`src/rtl/l2_arb_pkg.sv`:
```
// Shared types and constants for the L2 request-port arbiter.
// The request struct is the payload in the default 32/32/2 configuration.
package l2_arb_pkg;

    localparam logic REQ_I = 1'b0;
    localparam logic REQ_D = 1'b1;

    localparam int unsigned DEF_ADDR_WIDTH  = 32;
    localparam int unsigned DEF_DATA_WIDTH  = 32;
    localparam int unsigned DEF_REQ_ID_BITS = 2;

    // L2-side tag carries one extra requester-select bit above the L1 tag
    function automatic int unsigned l2_id_width(input int unsigned req_id_bits);
        return req_id_bits + 1;
    endfunction

    typedef struct packed {
        logic [DEF_ADDR_WIDTH-1:0]  addr;
        logic [DEF_DATA_WIDTH-1:0]  data;
        logic                       rw;
        logic [DEF_REQ_ID_BITS:0]   id;
    } l2_req_t;

endpackage

```
`src/rtl/outst_credit_cnt.sv`:
```
// Saturating up/down counter of outstanding reads for one requester.
module outst_credit_cnt #(
    parameter int unsigned CNT_BITS  = 3,
    parameter int unsigned MAX_OUTST = 4
) (
    input  logic clk,
    input  logic reset,
    input  logic inc,
    input  logic dec,
    output logic full
);

    logic [CNT_BITS-1:0] cnt_q, cnt_d;

    // Simultaneous inc/dec nets to zero; stray decrements stop at 0
    always_comb begin
        cnt_d = cnt_q;
        if (inc && !dec) begin
            cnt_d = cnt_q + CNT_BITS'(1);
        end else if (dec && !inc && (cnt_q != '0)) begin
            cnt_d = cnt_q - CNT_BITS'(1);
        end
    end

    always_ff @(posedge clk) begin
        if (reset) begin
            cnt_q <= '0;
        end else begin
            cnt_q <= cnt_d;
        end
    end

    assign full = (cnt_q >= CNT_BITS'(MAX_OUTST));

endmodule

```
`src/rtl/l2_port_arbiter.sv`:
```
// Round-robin arbiter sharing the L2 request port between I-side and D-side
// L1 miss paths, with response demux and per-port read credit limits.
module l2_port_arbiter #(
    parameter int unsigned ADDR_WIDTH  = 32,
    parameter int unsigned DATA_WIDTH  = 32,
    parameter int unsigned REQ_ID_BITS = 2,
    parameter int unsigned MAX_OUTST   = 4,
    parameter int unsigned CNT_BITS    = 3
) (
    input  logic                   clk,
    input  logic                   reset,
    input  logic [ADDR_WIDTH-1:0]  p0_addr_in,
    input  logic [DATA_WIDTH-1:0]  p0_data_in,
    input  logic                   p0_rw_in,
    input  logic                   p0_valid_in,
    input  logic [REQ_ID_BITS-1:0] p0_id_in,
    output logic                   p0_stall_out,
    output logic [DATA_WIDTH-1:0]  p0_data_out,
    output logic [REQ_ID_BITS-1:0] p0_id_out,
    output logic                   p0_ready_out,
    input  logic [ADDR_WIDTH-1:0]  p1_addr_in,
    input  logic [DATA_WIDTH-1:0]  p1_data_in,
    input  logic                   p1_rw_in,
    input  logic                   p1_valid_in,
    input  logic [REQ_ID_BITS-1:0] p1_id_in,
    output logic                   p1_stall_out,
    output logic [DATA_WIDTH-1:0]  p1_data_out,
    output logic [REQ_ID_BITS-1:0] p1_id_out,
    output logic                   p1_ready_out,
    output logic [ADDR_WIDTH-1:0]  l2_addr_out,
    output logic [DATA_WIDTH-1:0]  l2_data_out,
    output logic                   l2_rw_out,
    output logic                   l2_valid_out,
    output logic [REQ_ID_BITS:0]   l2_id_out,
    input  logic                   l2_stall_in,
    input  logic [DATA_WIDTH-1:0]  l2_data_in,
    input  logic [REQ_ID_BITS:0]   l2_id_in,
    input  logic                   l2_ready_in
);

    import l2_arb_pkg::*;

    localparam int unsigned L2_ID_BITS = l2_id_width(REQ_ID_BITS);

    typedef struct packed {
        logic                  valid;
        logic [ADDR_WIDTH-1:0] addr;
        logic [DATA_WIDTH-1:0] data;
        logic                  rw;
        logic [L2_ID_BITS-1:0] id;
    } oreg_t;

    oreg_t oreg_q, oreg_d;
    logic  last_q, last_d;
    logic  full0, full1;
    logic  elig0, elig1, grant0, grant1, acc0, acc1;
    logic  l2_acc, can_load;
    logic  rsp0, rsp1;

    assign rsp0 = l2_ready_in & (l2_id_in[L2_ID_BITS-1] == REQ_I);
    assign rsp1 = l2_ready_in & (l2_id_in[L2_ID_BITS-1] == REQ_D);

    outst_credit_cnt #(.CNT_BITS(CNT_BITS), .MAX_OUTST(MAX_OUTST)) u_cnt0 (
        .clk   (clk),
        .reset (reset),
        .inc   (acc0 & ~p0_rw_in),
        .dec   (rsp0),
        .full  (full0)
    );

    outst_credit_cnt #(.CNT_BITS(CNT_BITS), .MAX_OUTST(MAX_OUTST)) u_cnt1 (
        .clk   (clk),
        .reset (reset),
        .inc   (acc1 & ~p1_rw_in),
        .dec   (rsp1),
        .full  (full1)
    );

    // Grant, acceptance and output-register next state
    always_comb begin
        l2_acc   = oreg_q.valid & ~l2_stall_in;
        can_load = ~oreg_q.valid | l2_acc;
        elig0    = ~reset & p0_valid_in & (p0_rw_in | ~full0);
        elig1    = ~reset & p1_valid_in & (p1_rw_in | ~full1);
        grant0   = elig0 & (~elig1 | (last_q == REQ_D));
        grant1   = elig1 & (~elig0 | (last_q == REQ_I));
        acc0     = grant0 & can_load;
        acc1     = grant1 & can_load;
        oreg_d   = oreg_q;
        last_d   = last_q;
        if (l2_acc) begin
            oreg_d.valid = 1'b0;
        end
        if (acc0) begin
            oreg_d = '{valid: 1'b1, addr: p0_addr_in, data: p0_data_in,
                       rw: p0_rw_in, id: {REQ_I, p0_id_in}};
            last_d = REQ_I;
        end else if (acc1) begin
            oreg_d = '{valid: 1'b1, addr: p1_addr_in, data: p1_data_in,
                       rw: p1_rw_in, id: {REQ_D, p1_id_in}};
            last_d = REQ_D;
        end
    end

    always_ff @(posedge clk) begin
        if (reset) begin
            oreg_q <= '0;
            last_q <= REQ_D;
        end else begin
            oreg_q <= oreg_d;
            last_q <= last_d;
        end
    end

    assign p0_stall_out = ~acc0;
    assign p1_stall_out = ~acc1;

    assign l2_valid_out = oreg_q.valid;
    assign l2_addr_out  = oreg_q.addr;
    assign l2_data_out  = oreg_q.data;
    assign l2_rw_out    = oreg_q.rw;
    assign l2_id_out    = oreg_q.id;

    // Zero-latency response demux; data fans out to both ports
    assign p0_ready_out = rsp0;
    assign p1_ready_out = rsp1;
    assign p0_id_out    = l2_id_in[REQ_ID_BITS-1:0];
    assign p1_id_out    = l2_id_in[REQ_ID_BITS-1:0];
    assign p0_data_out  = l2_data_in;
    assign p1_data_out  = l2_data_in;

endmodule

```
`config.mk`:
```
export PLATFORM = ihp-sg13g2
export DESIGN_NAME = l2_port_arbiter
export DESIGN_NICKNAME = d
export VERILOG_FILES = /design/src/rtl/l2_arb_pkg.sv /design/src/rtl/outst_credit_cnt.sv /design/src/rtl/l2_port_arbiter.sv
export SDC_FILE = /design/constraint.sdc
export NUM_CORES = 1
export LEC_CHECK = 0
export BUFFER_PORTS_ARGS = -buffer_cell sg13g2_buf_2
export CORE_ASPECT_RATIO = 0.6
export CORE_UTILIZATION = 45
export DETAILED_ROUTE_END_ITERATION = 7
export HOLD_SLACK_MARGIN = 0.15
export PLACE_DENSITY = 0.82
export REMOVE_ABC_BUFFERS = 1
export SETUP_SLACK_MARGIN = 0.02
export SLEW_MARGIN = 0
export SYNTH_ARGS = -nofsm -noshare
export SYNTH_HDL_FRONTEND = slang
export SYNTH_SLANG_ARGS = --single-unit
```
`constraint.sdc`:
```
create_clock -name clk -period 1.5 [get_ports clk]
set_clock_uncertainty 0.05 [all_clocks]
set_input_delay 0 -clock clk [delete_from_list [all_inputs] [get_ports clk]]
set_output_delay 0 -clock clk [all_outputs]
set_load 0.02 [all_outputs]
```
; Word-level counts from Yosys, hierarchy flattened
; Index checks and enable logic that the tools add are counted.
[word_totals]
ff_bits = 76
inputBits = 175
out_inout_bits = 141
word_cells = 72
[op_classes]
add_sub_neg = 4
magnitude_cmp = 2
n_mux = 9
bitwise = 31
n_reduce_logical = 17
[ops]
columns = cell, n
row1 = 2-to-1 mux 69 bit, 2
row2 = bitwise AND 1 bit, 13
row3 = NOT 1 bit, 13
row4 = 2-to-1 mux 3 bit, 4
row5 = nonzero test 3 bit, 3
row6 = adder 3 x 1 -> 3 bit (second input constant), 2
row7 = >= comparator 3 bit (second input constant), 2
row8 = logical AND 1 bit, 6
row9 = nonzero test 2 bit, 3
row10 = subtractor 3 x 1 -> 3 bit (second input constant), 2
row11 = bitwise OR 1 bit, 5
row12 = logical NOT 1 bit, 4
row13 = 2-to-1 mux 1 bit, 3
row14 = OR reduction 2 bit, 1

; Logic depth before layout (Yosys ltp)
[logic_depth]
ltp_word = 14
ltp_mapped = 8

; By module
; A second synthesis with hierarchy kept.
[hier_totals]
hier_cells = 603
hier_area_um2 = 9291.5
[modules_own_cells]
columns = mod, n_inst, cells_each, area_per_inst_um2, seq_area_each_um2
row1 = l2_port_arbiter, 1, 551, 8544.0, 3429.2
row2 = outst_credit_cnt, 2, 26, 373.8, 147.0

; Worst setup path before layout
; Ideal clock, no wire load.
[synth_path]
kind = reg-to-reg
startpoint = register oreg_q (netlist bit l2_valid_out)
endpoint = register u_cnt1.cnt_q[2]
setup_ps = 122
t_arrival_ps = 1019
t_required_ps = 1328
slack_ps = 309
path_stages_with_launch = 8
n_path_buf = 2
period_less_slack_ps = 1191
path_cell_list = dfrbpq_1 -> nand2_2 -> buf_8 -> nand4_1 -> or3_1 -> buf_1 -> a221oi_1 -> nor2b_1
[synth_via]
elab_chain_cells = 8
elab_cells_between_ends = 11
classes_between = 1 x mux / 5 x bitwise / 5 x reduce/logical
[synth_rtl]
columns = element, line
row1 = from (decl), l2_port_arbiter.sv:53  ; oreg_t oreg_q, oreg_d;
row2 = from (signal assigned), l2_port_arbiter.sv:110  ; oreg_q <= oreg_d;
row3 = bitwise AND 1 bit or NOT 1 bit (tied branches), "l2_port_arbiter.sv:81, l2_port_arbiter.sv:82"
row4 = bitwise OR 1 bit *, l2_port_arbiter.sv:82  ; can_load = ~oreg_q.valid | l2_acc;
row5 = bitwise AND 1 bit *, l2_port_arbiter.sv:88  ; acc1 = grant1 & can_load;
row6 = bitwise AND 1 bit *, l2_port_arbiter.sv:74  ; .inc (acc1 & ~p1_rw_in),
row7 = logical NOT 1 bit, outst_credit_cnt.sv:20  ; end else if (dec && !inc && (cnt_q != '0)) begin
row8 = logical AND 1 bit (2 in a row), outst_credit_cnt.sv:20
row9 = nonzero test 2 bit (no line), --
row10 = to (signal assigned), outst_credit_cnt.sv:29  ; cnt_q <= cnt_d;
row11 = to (decl), outst_credit_cnt.sv:13  ; logic [CNT_BITS-1:0] cnt_q, cnt_d;
; Mark *: on every way between the ends. The rest lies on a longest branch, timed or not.
; A chain may end at the register's enable or synchronous reset.

; Worst setup path after layout
[layout_path]
startpoint = input p1_rw_in
endpoint = register oreg_q (netlist bit l2_data_out[11])
[layout_via]
elab_chain_cells = 7
elab_cells_between_ends = 10
classes_between = 1 x mux / 8 x bitwise / 1 x reduce/logical
[layout_rtl]
columns = element, line
row1 = from (decl), l2_port_arbiter.sv:23  ; input logic p1_rw_in,
row2 = bitwise OR 1 bit *, l2_port_arbiter.sv:84  ; elig1 = ~reset & p1_valid_in & (p1_rw_in | ~full1);
row3 = bitwise AND 1 bit *, l2_port_arbiter.sv:84
row4 = NOT 1 bit, l2_port_arbiter.sv:85  ; grant0 = elig0 & (~elig1 | (last_q == REQ_D));
row5 = bitwise OR 1 bit, l2_port_arbiter.sv:85
row6 = bitwise AND 1 bit, l2_port_arbiter.sv:85
row7 = bitwise AND 1 bit, l2_port_arbiter.sv:87  ; acc0 = grant0 & can_load;
row8 = 2-to-1 mux 69 bit or nonzero test 2 bit (tied branches), --
; Marked as above.

==> out/summary.log <==
INFO  status         outcome=finished with violations
INFO  status         violations_in_the_final_reports=max-fanout violations
INFO  finish         layout.cells.most_common_list=224 x sg13g2_buf_2, 176 x sg13g2_dlygate4sd3_1, 78 x sg13g2_inv_1, 76 x sg13g2_tiehi, 73 x sg13g2_dfrbpq_1
INFO  synth          yosys_warnings=1
INFO  timing         setup_slack=0.1064ns
INFO  timing         rsz0062_at_grt=no
INFO  floorplan      floorplan_core_area=17690um^2
INFO  critical_path  worstPathMaxFanout=8
INFO  timing         finalHoldViolations=0
INFO  critical_path  worstSetupStartpointType=primary input
INFO  routing        drt.antenna.violating_nets=0
INFO  grt            grt_max_degree=17
INFO  critical_path  worst_setup_path_end_kind=flip-flop
INFO  grt            grt_first_pass_wirelength=47350um
INFO  synth          synth.avg_cell_area=15.29um^2
INFO  finish         antennaDiodeCount=0
INFO  timing         fin_crit_sh=92.90%
INFO  critical_path  worst_ep_arrival_time=1.47ns
INFO  routing        vias_per_cell=6.416
INFO  grt            grt_usage=14.91%
INFO  synth          ys_top_cells_by_area=sg13g2_dfrbpq_1 46%, sg13g2_a221oi_1 13%, sg13g2_nand3b_1 11%
INFO  clock_network  clock_tree_buffer_depth=2
INFO  place          place.detailed.hpwl=21330um
INFO  finish         fin_area=13940um^2
INFO  run            cap_viol_max_count=0
INFO  floorplan      tap-cell-count=0
INFO  timing         drv_fanout=1
INFO  floorplan      die_h=139.3um
INFO  timing         finalWorstPathRequiredPeriod=1.394ns
INFO  hold_path      worstHoldPathType=reg -> reg
INFO  synth          synth_cell_type_count=31
INFO  routing        drc=0
INFO  grt            grt_pass1_vias=6007
INFO  routing        totalWireLength=35660um
INFO  place          place_area=10220um^2
INFO  pwr            vdd_ir_drop_max=0.01044V
INFO  timing         timing_worst_slew_pin_value=0.3071ns
INFO  routing        drt_pre_antenna_iters=4
INFO  floorplan      initial_utilization=46.10%
INFO  synth          seq_area_frac_synth=45.67%
INFO  floorplan      boundaryPins=316
INFO  synth          register_bit_count_reported_by_yosys=76
INFO  clock_network  clkLatencyLatePin=0.29ns
INFO  pwr            total_leakage_power=395.1nW
INFO  critical_path  cp.required=1.58ns
INFO  timing         finalMaxSlewViolations=0
INFO  finish         layout.cells.most_common=sg13g2_buf_2
INFO  floorplan      die_area=29070um^2
INFO  grt            total_overflow_reported_by_the_global_router=0
INFO  clock_network  htreeDepth=4
INFO  synth          post_synth_instance_area=8152um^2
INFO  finish         final_nets=1143
INFO  timing         fmax=0.7176GHz
INFO  clock_network  tritoncts=done
INFO  place          port_buffers=213
INFO  timing         tns=0ns
INFO  clock_network  post_cts_clock_slew_at_the_launch_and_capture_registers_of_the_worst_setup_and_hold_paths=0.03ns
INFO  timing         maxSlewHeadroom=87.75%
INFO  floorplan      rows=27
INFO  routing        drt_first_iter_violations=723
INFO  finish         final_layout_size_suffix_gt1_share=26.70%
INFO  synth          synthFlopType=sg13g2_dfrbpq_1
INFO  pwr            totalPowerFinal=0.006557W
INFO  pwr            power_density=470.4nW/um^2
INFO  critical_path  crit_type=in -> reg
INFO  synth          post_synth_inst_count=533
INFO  finish         post-route-util=78.81%
INFO  finish         syn2layout_area_growth=70.98%
INFO  timing         setup_viol=0
INFO  synth          proportion_of_netlist_area_held_by_the_largest_area_contributor=45.67%
INFO  grt            grt_antenna_before_repair=0
INFO  floorplan      die_w=208.8um
INFO  clock_network  cts-root-buf=sg13g2_buf_8
INFO  routing        dr_total_vias=6224
INFO  place          post-place-ws=0.1076ns
INFO  synth          synth_top_area_cell=sg13g2_dfrbpq_1
INFO  clock_network  clkSinkCount=76
INFO  clock_network  tritoncts.num_buffers=17
INFO  routing        wire_length_per_cell=36.76um
INFO  clock_network  post-cts-setup-buffers=0
INFO  place          routabilityCongestion=0.6105
cell usage after synthesis, types with 2 or more instances:
cell,instances
sg13g2_nor2_1,4
sg13g2_nor2b_1,2
sg13g2_nor3_1,3
sg13g2_nor4_2,2
sg13g2_nand2_1,4
sg13g2_inv_1,74
sg13g2_xnor2_1,2
sg13g2_nand3_1,2
sg13g2_buf_2,8
sg13g2_buf_4,5
sg13g2_and2_1,5
sg13g2_and3_1,3
sg13g2_dfrbpq_1,76
sg13g2_o21ai_1,71
sg13g2_a221oi_1,72
sg13g2_or3_1,2
sg13g2_nor4_1,2
sg13g2_buf_1,105
sg13g2_nand2b_1,6
sg13g2_a21oi_1,7
sg13g2_nand3b_1,68
metal layers:
metal	wire (um)	global-route usage, %
Metal2	15920	34.26
Metal3	15380	23.65
Metal4	3416	1.108
Metal5	940	1.542
through the flow:
stage	hold WS, ns	cells
CTS	-0.01994	954
detailed placement	-0.04988	773
global placement	-0.04988	773
finish	0.2550	970
global route	0.2644	970
floorplan	-0.05000	489
critical path: stages:
cell	delay [ns]
sg13g2_dlygate4sd3_1	0.36
sg13g2_buf_2	0.10
sg13g2_nand2b_2	0.14
sg13g2_and3_2	0.13
sg13g2_nand2_1	0.06
sg13g2_buf_4	0.13
sg13g2_buf_1	0.20
sg13g2_o21ai_1	0.15
sg13g2_a221oi_1	0.20
final cells by class:
class / instances / area (um^2)
flip-flops and latches: 76 / 3729
clock buffers: 17 / 749.3
tie cells: 76 / 551.6
clock inverters: 4 / 21.77
fillers: 614 / 3747
inverters: 75 / 410.1
multi-input cells: 262 / 3092
repair buffers: 460 / 5385
final timing paths:
| kind | startpoint | slack (ns) | end | cells past startpoint |
|---|---|---|---|---|
| setup / recovery | p1_rw_in | 0.11 | l2_data_out[11]$_SDFFE_PP0P_ | 9 |
| hold / removal | l2_addr_out[8]$_SDFFE_PP0P_ | 0.26 | l2_addr_out[8]$_SDFFE_PP0P_ | 2 |
| setup reg to reg | u_cnt0.cnt_q[2]$_SDFFE_PP0P_ | 0.11 | l2_addr_out[28]$_SDFFE_PP0P_ | 7 |
| hold reg to reg | l2_addr_out[8]$_SDFFE_PP0P_ | 0.26 | l2_addr_out[8]$_SDFFE_PP0P_ | 2 |
what timing repair did:
item / CTS / global route
setup endpoints to repair: 0 / 30
gates resized for setup: 0 / 24
hold buffers: 160 / 17
endpoints found under the hold margin: 144 / 17
where the power goes:
group	internal [W]	switching, W
combinational	0.000598	0.000654
sequential	0.00295	0.0000760
clock	0.00160	0.000682
total	0.00514	0.00141
flip-flops by register name (all words and copies together), names as in the netlist:
signal / flops
u_cnt0.cnt_q: 3
l2_id_out: 3
u_cnt1.cnt_q: 3
l2_data_out: 32
last_q: 1
l2_rw_out: 1
l2_valid_out: 1
l2_addr_out: 32
logic make-up after synthesis:
kind of cell | after synthesis | share of synthesized area [%]
and+or+nand+nor | 109 | 15.78
xor gates and xnor gates | 2 | 0.3561
DFF | 76 | 45.67
AOI/OAI and AO/OA | 151 | 21.66
buffers and inverters | 194 | 16.45
other | 1 | 0.08903
(Power assumes the default switching activity.)
